===== src/rtl/key_sched.sv =====
// rtl/key_sched.sv - DES round-key generator with valid/ready handshake, encrypt or decrypt order
module key_sched (
    input  logic        clk,
    input  logic        rst_n,
    input  logic        req,
    input  logic        dec,
    input  logic [63:0] key,
    output logic [47:0] rk,
    output logic        rk_valid,
    input  logic        rk_ready,
    output logic [3:0]  rk_idx,
    output logic        busy,
    output logic        done
);

    typedef enum logic [1:0] {
        S_IDLE,
        S_LOAD,
        S_GEN,
        S_DONE
    } state_t;

    // Permuted choice 1: 1-based DES key bit positions, first 28 form C, next 28 form D.
    localparam int PC1 [56] = '{
        57, 49, 41, 33, 25, 17,  9,  1, 58, 50, 42, 34, 26, 18,
        10,  2, 59, 51, 43, 35, 27, 19, 11,  3, 60, 52, 44, 36,
        63, 55, 47, 39, 31, 23, 15,  7, 62, 54, 46, 38, 30, 22,
        14,  6, 61, 53, 45, 37, 29, 21, 13,  5, 28, 20, 12,  4
    };

    // Permuted choice 2: 1-based positions within the 56-bit C||D word.
    localparam int PC2 [48] = '{
        14, 17, 11, 24,  1,  5,  3, 28, 15,  6, 21, 10,
        23, 19, 12,  4, 26,  8, 16,  7, 27, 20, 13,  2,
        41, 52, 31, 37, 47, 55, 30, 40, 51, 45, 33, 48,
        44, 49, 39, 56, 34, 53, 46, 42, 50, 36, 29, 32
    };

    function automatic logic [55:0] pc1_fn(input logic [63:0] k);
        logic [55:0] r;
        r = '0;
        for (int i = 0; i < 56; i++) begin
            r[55-i] = k[64-PC1[i]];
        end
        return r;
    endfunction

    function automatic logic [47:0] pc2_fn(input logic [55:0] cd);
        logic [47:0] r;
        r = '0;
        for (int i = 0; i < 48; i++) begin
            r[47-i] = cd[56-PC2[i]];
        end
        return r;
    endfunction

    // Rounds 1, 2, 9 and 16 shift by one; every other round by two.
    function automatic logic shift_one(input logic [3:0] i);
        return (i == 4'd0) || (i == 4'd1) || (i == 4'd8) || (i == 4'd15);
    endfunction

    function automatic logic [27:0] rotl(input logic [27:0] x, input logic one);
        return one ? {x[26:0], x[27]} : {x[25:0], x[27:26]};
    endfunction

    function automatic logic [27:0] rotr(input logic [27:0] x, input logic one);
        return one ? {x[0], x[27:1]} : {x[1:0], x[27:2]};
    endfunction

    state_t      state_q, state_d;
    logic [27:0] c_q, c_d;
    logic [27:0] d_q, d_d;
    logic        dec_q, dec_d;
    logic [47:0] rk_q, rk_d;
    logic        rk_valid_q, rk_valid_d;
    logic [3:0]  rk_idx_q, rk_idx_d;
    logic [3:0]  idx_n;
    logic [3:0]  dec_sel;

    // Sequencing and key datapath: rotate C/D in place for the next index, then apply PC-2.
    // In decrypt order index j undoes shift SHIFT[16-j]; the wrap to index 0 on the last
    // accept undoes SHIFT[0], so C/D return to PC-1(key) in both directions.
    always_comb begin
        state_d    = state_q;
        c_d        = c_q;
        d_d        = d_q;
        dec_d      = dec_q;
        rk_d       = rk_q;
        rk_valid_d = rk_valid_q;
        rk_idx_d   = rk_idx_q;
        idx_n      = rk_idx_q + 4'd1;
        dec_sel    = 4'd0 - idx_n;

        case (state_q)
            S_IDLE: begin
                if (req) begin
                    {c_d, d_d} = pc1_fn(key);
                    dec_d      = dec;
                    rk_idx_d   = 4'd0;
                    state_d    = S_LOAD;
                end
            end
            S_LOAD: begin
                if (!dec_q) begin
                    c_d = rotl(c_q, shift_one(4'd0));
                    d_d = rotl(d_q, shift_one(4'd0));
                end
                rk_d       = pc2_fn({c_d, d_d});
                rk_valid_d = 1'b1;
                rk_idx_d   = 4'd0;
                state_d    = S_GEN;
            end
            S_GEN: begin
                if (rk_valid_q && rk_ready) begin
                    if (dec_q) begin
                        c_d = rotr(c_q, shift_one(dec_sel));
                        d_d = rotr(d_q, shift_one(dec_sel));
                    end else if (rk_idx_q != 4'd15) begin
                        c_d = rotl(c_q, shift_one(idx_n));
                        d_d = rotl(d_q, shift_one(idx_n));
                    end
                    if (rk_idx_q != 4'd15) begin
                        rk_d     = pc2_fn({c_d, d_d});
                        rk_idx_d = idx_n;
                    end else begin
                        rk_valid_d = 1'b0;
                        state_d    = S_DONE;
                    end
                end
            end
            S_DONE: begin
                state_d = S_IDLE;
            end
            default: begin
                state_d = S_IDLE;
            end
        endcase
    end

    // State and datapath registers with asynchronous clear.
    always_ff @(posedge clk or negedge rst_n) begin
        if (!rst_n) begin
            state_q    <= S_IDLE;
            c_q        <= '0;
            d_q        <= '0;
            dec_q      <= 1'b0;
            rk_q       <= '0;
            rk_valid_q <= 1'b0;
            rk_idx_q   <= '0;
        end else begin
            state_q    <= state_d;
            c_q        <= c_d;
            d_q        <= d_d;
            dec_q      <= dec_d;
            rk_q       <= rk_d;
            rk_valid_q <= rk_valid_d;
            rk_idx_q   <= rk_idx_d;
        end
    end

    assign rk       = rk_q;
    assign rk_valid = rk_valid_q;
    assign rk_idx   = rk_idx_q;
    assign busy     = (state_q != S_IDLE);
    assign done     = (state_q == S_DONE);

endmodule


===== config.mk =====
export PLATFORM = ihp-sg13g2
export DESIGN_NAME = key_sched
export DESIGN_NICKNAME = d
export VERILOG_FILES = /design/src/rtl/key_sched.sv
export SDC_FILE = /design/constraint.sdc
export NUM_CORES = 1
export LEC_CHECK = 0
export BUFFER_PORTS_ARGS = -buffer_cell sg13g2_buf_4
export CORE_UTILIZATION = 40
export CTS_CLUSTER_DIAMETER = 80
export CTS_CLUSTER_SIZE = 8
export DETAILED_ROUTE_END_ITERATION = 8
export PLACE_DENSITY_LB_ADDON = 0.05
export SLEW_MARGIN = 0
export SYNTH_ARGS = -nofsm -noshare
export SYNTH_HDL_FRONTEND = slang
export SYNTH_SLANG_ARGS = --single-unit
export TNS_END_PERCENT = 10

===== constraint.sdc =====
create_clock -name clk -period 1.8 [get_ports clk]
set_clock_uncertainty 0.1 [all_clocks]
set_input_delay 0.36 -clock clk [delete_from_list [all_inputs] [get_ports clk]]
set_output_delay 0.36 -clock clk [all_outputs]
set_load 0.03 [all_outputs]

==> run_results.csv, run 1 <==
group,metric,value,unit
worst_setup_path,cp.arrival,1.80,ns
placement,placed_area,22940,µm²
power,p_leak,1676,nW
yosys,synthMuxAreaShare,7.398,%
placement,portBuffers,115,
yosys,ys.flop_type,"dfrbpq_1",
timing,relSlewSlack,84.92,%
grt,grt_overflow_total,0,
yosys,synth_fp_nets,1625,
timing,worst_slack,0.07498,ns
yosys,yosysTopAreaCell,"dfrbpq_1",
worst_setup_path,crit_cells,8,
drt,vias_per_cell,7.317,
drt,wl,69240,µm
floorplanning,fp.dieH,257.9,µm
worst_setup_path,path_class,"reg2reg",
placement,place_congestion,0.5190,
power,ir_worst_vdd,11.51,mV
yosys,yosys.area_share.simple,20.10,%
yosys,ys_warn_count,1,
yosys,syn-cell-area,19870,µm²
floorplanning,dieArea,66500,µm²
worst_hold_path,min_path_cells,2,
worst_setup_path,critPathBufInv,2,
yosys,synth_commonest_cells,"o21ai_1, nand2_1, buf_1",
yosys,synth_compound_area_share,32.71,%
worst_setup_path,worstPathMaxFanout,8,
worst_setup_path,crit_chain,"buf_4, nand4_1, buf_1, nand2_1, a221oi_1, nand4_1, nor2b_1, a22oi_1",
finish,diodes,0,
floorplanning,rows,58,
worst_setup_path,r2r_cells,8,
yosys,yosys.area.top_type_share,27.62,%
floorplanning,fp.coreArea,48720,µm²
worst_setup_path,crit_path_frequent_cell,"nand4_1",
power,powerDensity,905.2,nW/µm²
drt,firstDrtPassIters,5,
clock_network,ctsHoldBuffers,0,
yosys,synth_seq_area_share,27.62,%
yosys,ys_top_cells_by_area,"dfrbpq_1, o21ai_1, a221oi_1",
finish,drive_gt1_share,15.87,%
run_status,violations,"fanout limit",
timing,fmax,579.7,MHz
clock_network,cts.sinks,112,
worst_setup_path,slowest_delay,0.26,ns
yosys,yosysMostFrequentCell,"o21ai_1",
worst_setup_path,crit_path_start,"rk_idx[2]$_DFFE_PN0P_",
worst_setup_path,start_kind,"register",
worst_setup_path,cp_slowest_cell,"nand2_1",
worst_hold_path,hp-start,"dec",
timing,fanout_violations,1,
timing,min_period,1.725,ns
yosys,synth_comb_area_leader,"compound AO/OA/AOI/OAI gates",
worst_hold_path,holdPathEnd,"dec_q$_DFFE_PN0P_",
grt,first_global_vias,13080,
yosys,ys_types,33,
finish,utilization,48.75,%
worst_setup_path,r2r_slack,0.07,ns
timing,hold_viol,0,
clock_network,insertion_delay,0.31,ns
drt,vias,13420,
drt,wl_metal3,32650,µm
yosys,avgSynthCellArea,12.77,µm²
finish,finalNetCount,1905,
power,total_power,0.02150,W
clock_network,cts_buffers,17,
clock_network,cts_tree,"built",
clock_network,clkTransAtPathRegs,0.04,ns
finish,stdcell_area,23750,µm²
floorplanning,nWellTaps,0,
floorplanning,initial_utilization,40.78,%
timing,drv_slew,0,
worst_setup_path,crit-reg2reg-capture,"c_q[18]$_DFFE_PN0P_",
worst_setup_path,cp.required,1.87,ns
yosys,syn_inst,1556,
timing,rsz0062_at_grt,"false",
run_status,status,"finished, violations left",
clock_network,cts.path.max_buffers,2,
grt,grt_usage,13.60,%
yosys,ys_ff_latch,112,
timing,setup_viol,0,
drt,wl_metal2,30740,µm
drt,drt-initial-drc-count,1009,
floorplanning,dieWidth,257.9,µm
run,drv_cap,0,
worst_setup_path,path_delay_family,"simple AND/OR/NAND/NOR gates",
finish,area_growth_syn_to_layout,19.55,%
drt,drc,0,
timing,min_period_over_period,95.83,%
grt,grt_max_degree,17,
worst_setup_path,rr_startpoint,"rk_idx[2]$_DFFE_PN0P_",
drt,wl_per_cell,37.75,µm
timing,tightest_slew,0.3780,ns
floorplanning,ios,124,
placement,dp_hpwl,55600,µm
placement,post-place-ws,-0.02349,ns
clock_network,htreeDepth,4,
yosys,synth-xor-area-share,0.07307,%
drt,antenna_left,0,
grt,grt_pass1_wl,101700,µm
drt,wl_metal4,5558,µm
worst_hold_path,hold_path_class,"in2reg",
clock_network,cts_root_buf,"buf_8",
worst_setup_path,worst_setup_path_end_kind,"register",
grt,antenna_found_initial,0,
==> state kept, by name (all words and copies together), names as in the netlist <==
register  cells
rk           48
c_q          28
d_q          28
rk_idx        4
state_q       2
dec_q         1
rk_valid      1
==> where the power goes <==
part           switching (W)  internal (W)  total, W
logic                0.00782       0.00537    0.0132
registers            0.00106       0.00507   0.00614
clock network       0.000835       0.00133   0.00217
total                0.00972        0.0118    0.0215
==> routing by layer <==
metal   global-route usage (%)  share of wire, %  vias up
Metal5                 0.06836              0.44        -
Metal4                  0.8519               8.0       31
Metal3                   22.76                47      744
Metal2                   31.57                44     6384
Metal1                       -                 -     6260
==> how the worst max path moves through the flow <==
stage	endpoint
6_report	c_q[18]$_DFFE_PN0P_
5_1_grt	c_q[21]$_DFFE_PN0P_
4_1_cts	rk[18]$_DFFE_PN0P_
3_5_place_dp	d_q[17]$_DFFE_PN0P_
3_3_place_gp	d_q[12]$_DFFE_PN0P_
2_1_floorplan	d_q[9]$_DFFE_PN0P_
==> cell usage in the layout (no fill, tap or decap) <==
master,synthesis,layout
a21o_1,36,36
a21oi_1,113,113
a21oi_2,4,4
a221oi_1,108,108
a22oi_1,116,116
and2_1,28,27
and2_2,0,1
and3_1,5,5
and4_1,1,1
buf_1,119,230
buf_16,1,16
buf_2,74,74
buf_4,15,147
buf_8,6,26
dfrbpq_1,112,109
dfrbpq_2,0,3
inv_1,85,85
mux2_1,81,81
nand2_1,128,127
nand2_2,0,1
nand2b_1,44,44
nand3_1,13,13
nand3b_1,3,3
nand4_1,3,3
nor2_1,84,84
nor2_2,2,2
nor2b_1,24,24
nor3_1,59,59
nor3_2,2,2
nor4_1,13,13
nor4_2,15,15
o21ai_1,235,235
or2_1,20,20
or3_1,5,5
or4_1,1,1
xnor2_1,1,1
==> layout make-up <==
class | instances | area, µm²
Multi-Input combinational cell | 1144 | 11990
Timing Repair Buffer | 476 | 5064
Sequential cell | 112 | 5492
Clock buffer | 17 | 749.3
Fill cell | 3059 | 24970
Inverter | 85 | 462.7
==> logic make-up (layout without fill, tap and decap cells) <==
kind of cell / Yosys count / count (layout)
xor gates and xnor gates: 1 / 1
and+or+nand+nor: 450 / 450
AOI/OAI and AO/OA: 612 / 612
DFF: 112 / 112
muxes: 81 / 81
buffers and inverters: 300 / 578
==> metrics by stage <==
stage / hold WS (ns) / std cells / TNS, ns
4_1_cts: 0.1240 / 1831 / -0.004756
3_3_place_gp: 0.1763 / 1814 / 0
6_report: 0.1474 / 1834 / 0
5_1_grt: 0.1143 / 1834 / 0
3_5_place_dp: 0.1798 / 1814 / -0.03367
2_1_floorplan: 0.2236 / 1556 / 0
==> what timing repair did <==
action	4_1_cts	5_1_grt
setup buffers	0	3
resized for setup	2	13
pin swaps	0	3
hold endpoints to repair	0	0
setup endpoints to repair	4	71
No activity file was read; power rests on OpenSTA's default activity.
==> run 2, diff against run 1 <==
PLACE_DENSITY_LB_ADDON = 0.3   (was 0.05)
==> run 2 against run 1 <==
  * The run still ends with fanout limit unresolved
  * Wire length decreased by 7.4%
  * Sequential power down 1%
  * Critical endpoint is now rk[28]$_DFFE_PN0P_
  * Utilization decreased by 0.42 points
  * Clock power is 2% lower
  * Critical path type unchanged
==> run_results.csv, run 2 (synthesis gave the netlist of run 1 again) <==
group,metric,value,unit
clock_network,ctsHoldBuffers,0,
worst_setup_path,start_kind,"register",
floorplanning,fp.coreArea,48720,µm²
timing,relSlewSlack,84.79,%
timing,drv_slew,0,
clock_network,cts_buffers,17,
grt,first_global_vias,12770,
drt,antenna_left,0,
floorplanning,dieWidth,257.9,µm
finish,final_common_cell,"buf_1",
timing,rsz0062_at_grt,"true",
power,pwr-share-seq,28.9,%
drt,firstDrtPassIters,5,
clock_network,htreeDepth,4,
clock_network,cts_tree,"built",
power,power_switching,0.009465,W
power,total_power,0.02104,W
grt,grt_pass1_wl,94600,µm
drt,drt-initial-drc-count,1229,
worst_setup_path,r2r_slack,0.02,ns
grt,grt_usage,12.46,%
timing,min_period,1.778,ns
worst_setup_path,path_class,"reg2reg",
timing,tightest_slew,0.3813,ns
finish,finalNetCount,1903,
floorplanning,initial_utilization,40.78,%
floorplanning,ios,124,
grt,grt_overflow_total,0,
finish,nFillCells,2993,
floorplanning,fp.dieH,257.9,µm
finish,drive_gt1_share,15.56,%
run_status,violations,"fanout limit",
finish,largest_reg_flops,48,
placement,dp_hpwl,51600,µm
drt,wl,64120,µm
worst_setup_path,cp.required,1.88,ns
timing,worst_slack,0.02156,ns
run,drv_cap,0,
power,internal_power,0.01157,W
drt,vias_per_cell,7.356,
floorplanning,dieArea,66500,µm²
clock_network,cts_root_buf,"buf_8",
clock_network,insertion_delay,0.31,ns
power,p_sw_share,44.99,%
power,powerDensity,893.2,nW/µm²
drt,drc,0,
timing,min_period_over_period,98.80,%
worst_setup_path,rr_startpoint,"rk_idx[1]$_DFFE_PN0P_",
finish,area_growth_syn_to_layout,18.53,%
timing,fmax,562.3,MHz
worst_setup_path,crit_path_start,"rk_idx[1]$_DFFE_PN0P_",
finish,diodes,0,
drt,wl_metal4,6436,µm
timing,fanout_violations,1,
worst_setup_path,cp.arrival,1.86,ns
worst_hold_path,hold_path_class,"in2reg",
run_status,status,"finished, violations left",
power,power_frac_comb,61.0,%
clock_network,cts.sinks,112,
drt,wl_metal3,28670,µm
worst_setup_path,r2r_cells,10,
placement,place_congestion,0.5739,
grt,antenna_found_initial,0,
worst_setup_path,worst_setup_path_end_kind,"register",
grt,grt_max_degree,17,
placement,post-place-ws,-0.05663,ns
floorplanning,nWellTaps,0,
clock_network,cts.path.max_buffers,2,
finish,final_cell_mix,"buf_1, o21ai_1, nand2_1",
worst_setup_path,crit_end,"rk[28]$_DFFE_PN0P_",
clock_network,clkTransAtPathRegs,0.04,ns
drt,wl_metal2,28620,µm
power,ir_worst_vdd,30.58,mV
drt,wl_per_cell,35.00,µm
timing,hold_viol,0,
worst_setup_path,crit-reg2reg-capture,"rk[28]$_DFFE_PN0P_",
worst_setup_path,worstPathMaxFanout,8,
placement,portBuffers,115,
power,pwr-share-clk,10.1,%
timing,setup_viol,0,
floorplanning,rows,58,
drt,vias,13480,
power,p_leak,1698,nW
## run 2: cell type report
cell class	count	area (µm²)	area share [%]
timing repair buffer	474	4832	20.52
clock buffer	17	749.3	3.182
multi-input combinational	1144	12020	51.02
sequential	112	5490	23.31
inverter	85	462.7	1.965
## run 2: how the worst min path moves through the flow
stage                             start                   to  slack, ns  depth (start not counted)
detailed placement   rk[20]$_DFFE_PN0P_   rk[20]$_DFFE_PN0P_       0.18                          2
floorplan           d_q[21]$_DFFE_PN0P_  d_q[21]$_DFFE_PN0P_       0.22                          2
CTS                                 dec    dec_q$_DFFE_PN0P_       0.13                          2
finish                              dec    dec_q$_DFFE_PN0P_       0.14                          2
global placement    c_q[15]$_DFFE_PN0P_  c_q[15]$_DFFE_PN0P_       0.17                          2
global route                        dec    dec_q$_DFFE_PN0P_       0.12                          2
## run 2: layer usage
layer   vias to the layer above  part of all wire (%)  track usage [%]
Metal3                      846                    45            20.25
Metal4                       48                    10            1.151
Metal1                     6266                     -                -
Metal5                        -                  0.61          0.03681
Metal2                     6316                    45            29.35
## run 2: power groups by stage
stage / combinational (W) / clock [W] / sequential, W
final: 0.0128 / 0.00213 / 0.00608
after global routing: 0.0138 / 0.00223 / 0.00618
after floorplan: 0.00809 / 0 / 0.00579
after global placement: 0.0123 / 0 / 0.00606
after CTS: 0.0125 / 0.00215 / 0.00604
after detailed placement: 0.0124 / 0 / 0.00607
## run 2: what timing repair did
| action | in CTS | in global routing |
|---|---|---|
| setup endpoints to repair | 3 | 48 |
| gates resized for setup | 3 | 16 |
| setup buffers | 1 | 3 |
| pin swaps | 2 | 5 |
## run 2: critical path, stage by stage, from the launching register on
cell and delay [ns]:
dfrbpq_2 0.23, buf_1 0.13, buf_2 0.13, nor2_2 0.12
buf_1 0.15, a22oi_1 0.07, nand2b_1 0.10, a221oi_1 0.30
buf_2 0.16, a21oi_1 0.05, o21ai_1 0.10
## run 2: metrics by stage
| step | util, % | hold slack, ns | instance area, µm² | std cells | setup TNS, ns |
|---|---|---|---|---|---|
| 6_report | 48.34 | 0.1449 | 23550 | 1832 | 0 |
| 3_5_place_dp | 46.60 | 0.1797 | 22700 | 1811 | -0.1115 |
| 3_3_place_gp | 46.60 | 0.1743 | 22700 | 1811 | -0.03029 |
| 4_1_cts | 48.18 | 0.1349 | 23470 | 1829 | 0 |
| 5_1_grt | 48.34 | 0.1203 | 23550 | 1832 | -0.08879 |
| 2_1_floorplan | - | 0.2236 | 19870 | 1556 | 0 |
==> run 3, diff against run 2 <==
BUFFER_PORTS_ARGS = default   (was -buffer_cell sg13g2_buf_4)
DONT_BUFFER_PORTS = 1   (was default)
==> run 3 against run 2 <==
  * The run still ends with fanout limit unresolved
  * First-iteration DRC count increased by 5.9%
  * Final cell count decreased by 8.4%
  * Global-route usage decreased by 0.15 points
  * Register-to-register slack improved by 0.02 ns
  * Via count shrank 3.4%
  * Power shrank 4.5%
  * Critical path type unchanged
  * Largest cell class unchanged
==> run_results.csv, run 3 (synthesis gave the netlist of run 1 again) <==
group,metric,value,unit
placement,portBuffers,0,
drt,wl_metal2,28490,µm
timing,setup_viol,0,
floorplanning,dieArea,66500,µm²
power,p_leak,1788,nW
drt,vias,13020,
floorplanning,rows,58,
worst_setup_path,crit_end,"rk[43]$_DFFE_PN0P_",
grt,grt_overflow_total,0,
clock_network,clkTransAtPathRegs,0.03,ns
drt,firstDrtPassIters,5,
grt,grt_pass1_wl,92890,µm
finish,area_growth_syn_to_layout,8.054,%
worst_setup_path,path_class,"reg2reg",
finish,final_common_cell,"o21ai_1",
worst_setup_path,start_kind,"register",
timing,relSlewSlack,84.03,%
clock_network,cts_tree,"built",
timing,drv_slew,0,
timing,fmax,569.6,MHz
finish,largest_reg_flops,48,
drt,wl_per_cell,37.97,µm
timing,rsz0062_at_grt,"true",
worst_setup_path,worstPathMaxFanout,8,
power,internal_power,0.01083,W
clock_network,htreeDepth,4,
drt,vias_per_cell,7.758,
clock_network,cts_root_buf,"buf_8",
placement,dp_hpwl,50310,µm
clock_network,insertion_delay,0.31,ns
drt,wl_metal4,6052,µm
grt,grt_usage,12.31,%
run,drv_cap,0,
power,pwr-share-seq,32.9,%
clock_network,cts.path.max_buffers,2,
floorplanning,nWellTaps,0,
power,power_switching,0.009267,W
drt,drt-initial-drc-count,1301,
power,pwr-share-clk,10.6,%
placement,placed_area,20670,µm²
floorplanning,ios,124,
timing,hold_viol,0,
finish,final_cell_mix,"o21ai_1, buf_1, nand2_1",
power,powerDensity,936.0,nW/µm²
worst_setup_path,r2r_cells,10,
grt,antenna_found_initial,0,
worst_setup_path,rr_startpoint,"rk_idx[3]$_DFFE_PN0P_",
drt,antenna_left,0,
placement,place_congestion,0.5755,
floorplanning,fp.dieH,257.9,µm
drt,wl_metal3,28780,µm
drt,drc,0,
clock_network,cts.sinks,112,
timing,min_period_over_period,97.53,%
run_status,status,"finished, violations left",
timing,hold_slack,0.06880,ns
power,p_sw_share,46.11,%
worst_hold_path,hold_path_class,"in2async",
floorplanning,fp.coreArea,48720,µm²
worst_setup_path,crit_path_start,"rk_idx[3]$_DFFE_PN0P_",
worst_setup_path,r2r_slack,0.04,ns
run_status,violations,"fanout limit",
timing,fanout_violations,1,
finish,finalNetCount,1749,
floorplanning,initial_utilization,40.78,%
worst_setup_path,cp.required,1.87,ns
timing,min_period,1.756,ns
finish,stdcell_area,21470,µm²
timing,tightest_slew,0.4006,ns
finish,drive_gt1_share,7.986,%
worst_setup_path,crit-reg2reg-capture,"rk[43]$_DFFE_PN0P_",
finish,diodes,0,
grt,grt_max_degree,113,
drt,wl,63710,µm
power,power_frac_comb,56.5,%
worst_setup_path,cp.arrival,1.83,ns
floorplanning,dieWidth,257.9,µm
grt,first_global_vias,12360,
power,ir_worst_vdd,17.80,mV
worst_setup_path,worst_setup_path_end_kind,"register",
clock_network,cts_buffers,17,
## run 3: cell count changes in the layout (fill, tap and decap cells not counted), sizes merged
cell	previous run	this run
buf	491	337
## run 3: how the worst min path moves through the flow
stage | startpoint | endpoint | slack (ns) | depth (start not counted)
after floorplan | d_q[21]$_DFFE_PN0P_ | d_q[21]$_DFFE_PN0P_ | 0.22 | 2
after global placement | c_q[15]$_DFFE_PN0P_ | c_q[15]$_DFFE_PN0P_ | 0.18 | 2
after CTS | req | state_q[0]$_DFFE_PN0P_ | 0.05 | 2
final | rst_n | rk[5]$_DFFE_PN0P_ | 0.07 | 0
after detailed placement | c_q[22]$_DFFE_PN0P_ | c_q[22]$_DFFE_PN0P_ | 0.18 | 2
after global routing | req | state_q[0]$_DFFE_PN0P_ | 0.05 | 2
## run 3: power by group through the flow
stage	logic (W)	registers, W	clock network (W)
finish	0.0114	0.00661	0.00213
floorplan	0.00809	0.00579	0
CTS	0.0110	0.00661	0.00216
global placement	0.0108	0.00664	0
detailed placement	0.0110	0.00664	0
global route	0.0123	0.00674	0.00224
## run 3: worst max-delay path: stages (launching register included)
cell and delay, ns:
dfrbpq_1 0.22, buf_8 0.10, buf_1 0.15, xnor2_1 0.18
buf_4 0.18, mux2_1 0.11, a221oi_1 0.09, nor4_2 0.21
buf_1 0.13, a21oi_1 0.04, o21ai_1 0.10
## run 3: repair_timing
action | 4_1_cts | 5_1_grt
hold buffers | 0 | 0
resized for setup | 1 | 11
setup buffers | 0 | 1
pin swaps | 0 | 3
setup endpoints to repair | 2 | 24
## run 3: area by class of cell
| cell class | instances | area, µm² |
|---|---|---|
| Clock buffer | 17 | 749.3 |
| Fill cell | 3120 | 27250 |
| Inverter | 85 | 462.7 |
| Multi-Input combinational cell | 1144 | 12000 |
| Sequential cell | 112 | 5487 |
| Timing Repair Buffer | 320 | 2774 |
## run 3: through the flow
stage          power, W  cells  setup WS [ns]    TNS, ns  util [%]
3_5_place_dp    0.01761   1660       0.002168          0     42.43
2_1_floorplan   0.01387   1556         0.2676          0         -
6_report        0.02010   1678        0.04447          0     44.06
4_1_cts         0.01981   1677        0.03946          0     43.99
3_3_place_gp    0.01744   1660      -0.004350  -0.004350     42.43
5_1_grt         0.02126   1678       -0.01615   -0.03845     44.06
## run 3: metal layers
metal   global-route usage (%)  share of wire [%]  vias to the layer above
Metal1                       -                  -                     5955
Metal2                   29.23                 45                     6215
Metal3                   19.93                 45                      807
Metal4                   1.027                9.5                       41
Metal5                       0               0.61                        -
